==> config.mk <==
export PLATFORM = asap7
export DESIGN_NAME = pipe_hazard_ctrl
export DESIGN_NICKNAME = d
export VERILOG_FILES = /design/src/rtl/pipe_hazard_ctrl.sv
export SDC_FILE = /design/constraint.sdc
export NUM_CORES = 1
export LEC_CHECK = 0
export BUFFER_PORTS_ARGS = -buffer_cell BUFx2_ASAP7_75t_R
export CAP_MARGIN = 30
export CORE_ASPECT_RATIO = 0.7
export CORE_MARGIN = 1
export CORE_UTILIZATION = 61
export CORNER = BC
export DETAILED_ROUTE_END_ITERATION = 7
export PLACE_DENSITY = 0.86
export SLEW_MARGIN = 20
export SYNTH_ARGS = -nofsm -noshare
export SYNTH_HDL_FRONTEND = slang
export SYNTH_SLANG_ARGS = --single-unit
==> constraint.sdc <==
# times in ps, capacitances in fF
create_clock -name clk -period 440 [get_ports clk]
set_input_delay 66 -clock clk [delete_from_list [all_inputs] [get_ports clk]]
set_output_delay 66 -clock clk [all_outputs]
set_load 10 [all_outputs]
==> src/rtl/pipe_hazard_ctrl.sv <==
`default_nettype none
// ============================================================================
// Module   : pipe_hazard_ctrl
// Purpose  : Hazard controller for a 5-stage in-order pipeline. It produces
//            Mealy (same-cycle) stall, flush and bubble controls for load-use
//            hazards, taken branches, jumps and data-memory waits. It also
//            keeps statistics counters and a sticky memory-wait timeout flag.
// Ports    :
//   clk               in   1  rising-edge clock
//   clrn              in   1  asynchronous active-low reset
//   load_depen        in   1  ID instruction depends on a load in EXE
//   exe_condition_jmp in   1  conditional branch in EXE
//   btaken            in   1  branch condition resolved true
//   id_jump           in   1  unconditional jump decoded in ID
//   mem_busy          in   1  data memory not ready (freeze pipeline)
//   clr_stats         in   1  synchronous clear of stall_cnt / flush_cnt
//   pc_we             out  1  PC write enable
//   ifid_we           out  1  IF/ID write enable
//   ifid_flush        out  1  load NOP into IF/ID
//   idexe_bubble      out  1  load NOP into ID/EXE
//   pipe_hold         out  1  freeze EXE/MEM/WB registers
//   state             out  2  FSM state (00 RUN, 01 LSTALL, 10 MWAIT)
//   stall_cnt         out 16  load-use stall cycles (wraps)
//   flush_cnt         out 16  squashed instruction slots (wraps)
//   timeout           out  1  sticky memory-wait overrun flag
// Revision : 1.0  initial release
// ============================================================================
module pipe_hazard_ctrl (
  input  logic        clk,
  input  logic        clrn,
  input  logic        load_depen,
  input  logic        exe_condition_jmp,
  input  logic        btaken,
  input  logic        id_jump,
  input  logic        mem_busy,
  input  logic        clr_stats,
  output logic        pc_we,
  output logic        ifid_we,
  output logic        ifid_flush,
  output logic        idexe_bubble,
  output logic        pipe_hold,
  output logic [1:0]  state,
  output logic [15:0] stall_cnt,
  output logic [15:0] flush_cnt,
  output logic        timeout
);

  typedef enum logic [1:0] {
    RUN    = 2'b00,
    LSTALL = 2'b01,
    MWAIT  = 2'b10
  } state_t;

  localparam logic [7:0] c_WAIT_MAX = 8'd255;

  state_t      r_state;
  state_t      w_state_nxt;
  logic [7:0]  r_wait_cnt;
  logic [15:0] r_stall_cnt;
  logic [15:0] r_flush_cnt;
  logic        r_timeout;

  logic        w_br_taken;
  logic        w_stall_inc;
  logic [1:0]  w_flush_inc;
  logic        w_wait_load;
  logic        w_wait_inc;

  assign w_br_taken = exe_condition_jmp & btaken;

  // --------------------------------------------------------------------------
  // Next-state and Mealy outputs. Defaults are the "no event" RUN behaviour,
  // which also covers the unreachable 2'b11 encoding.
  // --------------------------------------------------------------------------
  always_comb begin
    pc_we        = 1'b1;
    ifid_we      = 1'b1;
    ifid_flush   = 1'b0;
    idexe_bubble = 1'b0;
    pipe_hold    = 1'b0;
    w_state_nxt  = RUN;
    w_stall_inc  = 1'b0;
    w_flush_inc  = 2'd0;
    w_wait_load  = 1'b0;
    w_wait_inc   = 1'b0;

    case (r_state)
      RUN, LSTALL, MWAIT: begin
        if (r_state == MWAIT && mem_busy) begin
          // Still waiting: branches and hazards are ignored until memory is ready.
          pc_we       = 1'b0;
          ifid_we     = 1'b0;
          pipe_hold   = 1'b1;
          w_state_nxt = MWAIT;
          w_wait_inc  = 1'b1;
        end else if (w_br_taken) begin
          // Squash both younger slots (IF/ID and ID/EXE).
          ifid_flush   = 1'b1;
          idexe_bubble = 1'b1;
          w_flush_inc  = 2'd2;
        end else if (mem_busy) begin
          pc_we       = 1'b0;
          ifid_we     = 1'b0;
          pipe_hold   = 1'b1;
          w_state_nxt = MWAIT;
          w_wait_load = 1'b1;
        end else if (load_depen && r_state != LSTALL) begin
          // LSTALL is only one cycle long, so a held load_depen is not re-stalled.
          pc_we        = 1'b0;
          ifid_we      = 1'b0;
          idexe_bubble = 1'b1;
          w_state_nxt  = LSTALL;
          w_stall_inc  = 1'b1;
        end else if (id_jump) begin
          ifid_flush  = 1'b1;
          w_flush_inc = 2'd1;
        end
      end
      default: ;
    endcase

    // Reset forces a safe NOP-injecting pattern regardless of other inputs.
    if (!clrn) begin
      pc_we        = 1'b0;
      ifid_we      = 1'b0;
      ifid_flush   = 1'b1;
      idexe_bubble = 1'b1;
      pipe_hold    = 1'b0;
    end
  end

  // --------------------------------------------------------------------------
  // State, wait counter and sticky timeout
  // --------------------------------------------------------------------------
  always_ff @(posedge clk or negedge clrn) begin
    if (!clrn) begin
      r_state    <= RUN;
      r_wait_cnt <= 8'd0;
      r_timeout  <= 1'b0;
    end else begin
      r_state <= w_state_nxt;
      if (w_wait_load) begin
        r_wait_cnt <= 8'd1;
      end else if (w_wait_inc && r_wait_cnt != c_WAIT_MAX) begin
        r_wait_cnt <= r_wait_cnt + 8'd1;
      end
      // Set on the same edge the counter arrives at (or sits at) its maximum.
      if (w_wait_inc && r_wait_cnt >= (c_WAIT_MAX - 8'd1)) begin
        r_timeout <= 1'b1;
      end
    end
  end

  // --------------------------------------------------------------------------
  // Statistics counters; clear has priority over increments
  // --------------------------------------------------------------------------
  always_ff @(posedge clk or negedge clrn) begin
    if (!clrn) begin
      r_stall_cnt <= 16'd0;
      r_flush_cnt <= 16'd0;
    end else if (clr_stats) begin
      r_stall_cnt <= 16'd0;
      r_flush_cnt <= 16'd0;
    end else begin
      r_stall_cnt <= r_stall_cnt + {15'd0, w_stall_inc};
      r_flush_cnt <= r_flush_cnt + {14'd0, w_flush_inc};
    end
  end

  assign state     = r_state;
  assign stall_cnt = r_stall_cnt;
  assign flush_cnt = r_flush_cnt;
  assign timeout   = r_timeout;

endmodule
`default_nettype wire

Word-level counts from Yosys, hierarchy flattened:

Index checks and enable logic that the tools add are counted.

* equality and inequality tests: 4
* divide/modulo/power cells: 0
* mux-type cells: 46
* multiply operators: 0
* reduce and logical (&&, ||, !) cells: 7
* bitwise gates (word level): 1
* $add $sub $neg: 3
* shifts and indexed selects: 0
* order comparisons: 1

Operators by type and width (count)
* $mux 1: 35
* $mux 16: 2
* $add 16x1->16: 1
* $add 16x2->16: 1
* $mux 8: 2
* $mux 2: 7
* $add 8x1->8 const B: 1
* $ge 8x8->1 const B: 1
* $ne 8x8->1 const B: 1
* $logic_and 1x1->1: 4
* $reduce_or 3->1: 1
* $eq 2x1->1 const B: 1
* $eq 2x2->1 const B: 1
* $logic_not 2->1: 1
* $ne 2x1->1 const B: 1
* $reduce_bool 2->1: 1
* $and 1x1->1: 1

* logic and storage cells: 67
* bits in writable memories: 0
* register bits: 43
* bits in read-only memories: 0
* memories: 0
* latch bits: 0

Longest topological paths before layout:

* depth after elaboration: 9
* mapped depth: 7

Least setup slack after synthesis:

Ideal clock, no wire load.

* path type: input -> output
* start point: input port exe_condition_jmp
* end point: output port pc_we
* arrival: 194.8 ps
* setup slack: 179.2 ps
* data required time: 374.0 ps
* path buffers: 2
* stages: 6
* path through: NAND2x1 OA211x2 BUFx2 INVx1 OA211x2 BUFx2

* cells in the longest elaborated chain, start to end: 5

RTL lines
* start, declared: RTL line 32 `input logic exe_condition_jmp,`
* $and 1x1->1: RTL line 69 `assign w_br_taken = exe_condition_jmp & btaken;`
* $mux 1 (4 in a row)
* end, declared: RTL line 37 `output logic pc_we,`

Every way passes these cells.

Worst setup path in the final report:

* start point: register r_state[1] (netlist: state[1])
* end point: output port ifid_flush

* cells in the longest elaborated chain, start to end: 8
* elaborated cells on any way between the ends: 13

RTL lines
* start, declared: RTL line 56 `state_t r_state;`
* start signal, assigned: RTL line 141 `r_state <= w_state_nxt;`
* $ne 2x1->1: RTL line 107 `end else if (load_depen && r_state != LSTALL) begin`
* $logic_and 1x1->1: RTL line 107
* $mux 1: RTL line 107
* $mux 1: RTL line 101 `end else if (mem_busy) begin`
* $mux 1: RTL line 96 `end else if (w_br_taken) begin`
* $mux 1: RTL line 89 `if (r_state == MWAIT && mem_busy) begin`
* $mux 1 *: RTL line 87 `case (r_state)`
* $mux 1 *: RTL line 123 `if (!clrn) begin`
* end, declared: RTL line 39 `output logic ifid_flush,`

Mark *: on every way between the ends. The rest lies on a longest branch, timed or not.

==> results by group <==
Clock tree
  • Worst-Skew Late Latency: 40 ps
  • Htree depth: 2
  • TritonCTS Buffers: 5
  • Clk buf depth: 2
  • Post-CTS resize count: 0
  • Hold-fix buffers, CTS: 0
  • Clk sinks: 43
  • Reg clk slew, reported paths: about 27 ps
  • CTS root buffer: BUFx2
  • Post-CTS Setup Repair Bufs: 0
  • CTS tree: done

Detailed routing
  • DR top layer: M5
  • Routed WL: 711 microns
  • Routed via count: about 2,900
  • Antenna-violating nets left: 0
  • Initial DRT Pass Iterations: 4
  • DR WL M4: 75 microns
  • DR iter-0 viols: 40
  • Avg Vias per Cell: 6.97
  • Routed WL per cell: 1.73 microns
  • Number of remaining DRC errors: 0
  • Routed wl M3: 345 microns
  • M2 wire length: 268 microns

Cells and area
  • Fin util: 72.4%
  • Layout Nets: 372
  • Fillers: 358
  • Diodes inserted: 0
  • Reg area: between 15 and 20 sq um
  • Layout area overhead: 15.9%
  • Area occupied by multi-input gates: 18.3 sq um
  • Share of cells above drive strength 1: 31.6%

Die
  • Std-Cell Rows: 24
  • Starting Density: 62.5%
  • Die ar.: between 90 and 100 sq um
  • Die width: 11.4 microns
  • Core area: 60.9 sq um
  • Chip height: 8.61 microns
  • Top-level I/O count: 48

STA
  • Tmin final: 274 ps
  • RSZ-0062 raised after global routing: false
  • Slew Limit Fails: 0
  • Final setup viols: 0
  • Fin Clk Skew: 4.40 ps
  • Final Hold Viols: 0
  • Tcrit/Tclk final: 62.4%
  • Setup TNS: 0 ps
  • Relative slew slack: 49.1%
  • Actual slew at the worst max-slew pin: 163 ps
  • Fmax: 3640 MHz

Yosys
  • Top-area cell type share of the netlist area: 42.8%
  • Yosys cell types: 37
  • Mapped cell area: 38.1 sq um
  • Cells after Synth: 280
  • Ys flop type: DFFASRHQNx1
  • Commonest cells post-synth: DFFASRHQNx1, INVx1, OR3x1
  • Top post-synthesis cells by area: DFFASRHQNx1, OR3x1, INVx1
  • Post-synth top area cell: DFFASRHQNx1
  • Seq cells post-synth: 43
  • Fraction of registers with async set/reset: 100%
  • Mapped Avg Cell Area: 0.136 sq um
  • Sequential share of the synthesized area: 42.8%
  • YS warnings: 1

Setup path
  • Critical path arrival: 208 ps
  • Kind of critical path: flop to output pin
  • Critical Path RT: about 370 ps
  • Startpoint Class: flop
  • Top fanout value on the critical path: 5
  • Kind of end point of the critical path: output pin

Power and ir drop
  • Power per cell area: 4690 nW/um^2
  • VDD IR max: 1480 uV
  • Pleak: 21.7 nW

GRT
  • Vias in the first global route: 2,583
  • All-Layer GR Usage: 9.03%
  • Largest net degree at the start of global routing: 32
  • Global-route wire length before repair: 1.19 mm
  • GRT overflow: 0

Flow run
  • Max-cap viol count: 0

Place
  • Final HPWL from detailed placement: 539 microns
  • Port Buffers: 47
  • Gpl congestion: 0.527

Status
  • Status: complete, no violations

Min path
  • Worst Hold Class: input port to asynchronous set/reset pin
[path summary, 6_finish.rpt]
| path | slack (ps) | cells after the start | endpoint | from |
|---|---|---|---|---|
| worst max-delay path | 166 | 6 | ifid_flush | state[1] |
| worst min-delay path | 31 | 1 | flush_cnt[3] | clrn |
| worst max register to register | 229 | 5 | stall_cnt[5] | state[0] |
| worst min register to register | 39 | 1 | timeout | timeout |
| max in group asynchronous | 332 | 2 | stall_cnt[13] | clrn |
| min in group clk | 37 | 2 | flush_cnt[7] | clr_stats |
[power by group]
group          internal, mW  switching (mW)
combinational        0.0147          0.0326
sequential           0.0895         0.00408
clock                0.0197          0.0464
total                 0.124          0.0830
[stage by stage]
step / setup WS, ps / instances / instance area [sq um] / power, mW / hold WS, ps
after CTS: 165 / 412 / 44.1 / 0.207 / 34.7
after floorplan: 179 / 322 / 39.9 / 0.134 / 35.9
after global routing: 159 / 412 / 44.1 / 0.213 / 30.2
final: 166 / 412 / 44.1 / 0.207 / 30.9
after detailed placement: 174 / 405 / 43.6 / 0.143 / 39.2
after global placement: 175 / 405 / 43.6 / 0.143 / 39.3
[cell usage in the layout (no fill, tap or decap), types with 2 or more instances in the layout]
cell type and count:
BUFx2 53, OA211x2 7, NAND2x1 13, NOR2x1 10, AND5x1 5, INVx2 6
AO31x2 3, INVx1 43, AND2x2 17, OR5x1 9, OAI21x1 8, TIEHIx1 43
AO21x1 13, OA21x2 4, OR3x1 23, AND4x1 2, OR4x1 10, OR2x2 8
DFFASRHQNx1 43, XNOR2x1 6, AOI21x1 2, AND3x1 17, AND3x2 2, XNOR2x2 5
[registers in the layout, indices dropped and copies added (netlist names)]
signal	flops
stall_cnt	16
flush_cnt	16
state	2
r_wait_cnt	8
timeout	1
[metal layers]
metal	GRT usage, %	vias up
M1	-	1057
M2	22.2	1572
M3	17.0	217
M4	2.81	27
M5	2.15	0
M6	0	0
M7	0	-
[cells by family after synthesis]
kind of cell              count (synthesis)  share of synthesized area [%]
DFF                                      43                           42.8
and+or+nand+nor                         123                           30.7
other                                     1                          0.115
AOI/OAI and AO/OA                        40                           12.4
buffers and inverters                    62                           9.08
xor gates and xnor gates                 11                           4.86
[critical path: stages, from the launching register on]
cell and delay [ps]:
DFFASRHQNx1 57, INVx2 14, OA21x2 24, OR3x1 21, AO21x1 16, NAND2x1 8
BUFx2 28
[layout make-up]
| class | count | share of cell area (%) |
|---|---|---|
| sequential | 43 | 37.0 |
| tie | 43 | 4.26 |
| multi-input combinational | 174 | 41.4 |
| tap | 48 | 3.17 |
| clock buffer | 6 | 0.992 |
| clock inverter | 1 | 0.165 |
| inverter | 49 | 5.06 |
| timing repair buffer | 48 | 7.97 |
No activity file was read; power rests on OpenSTA's default activity.
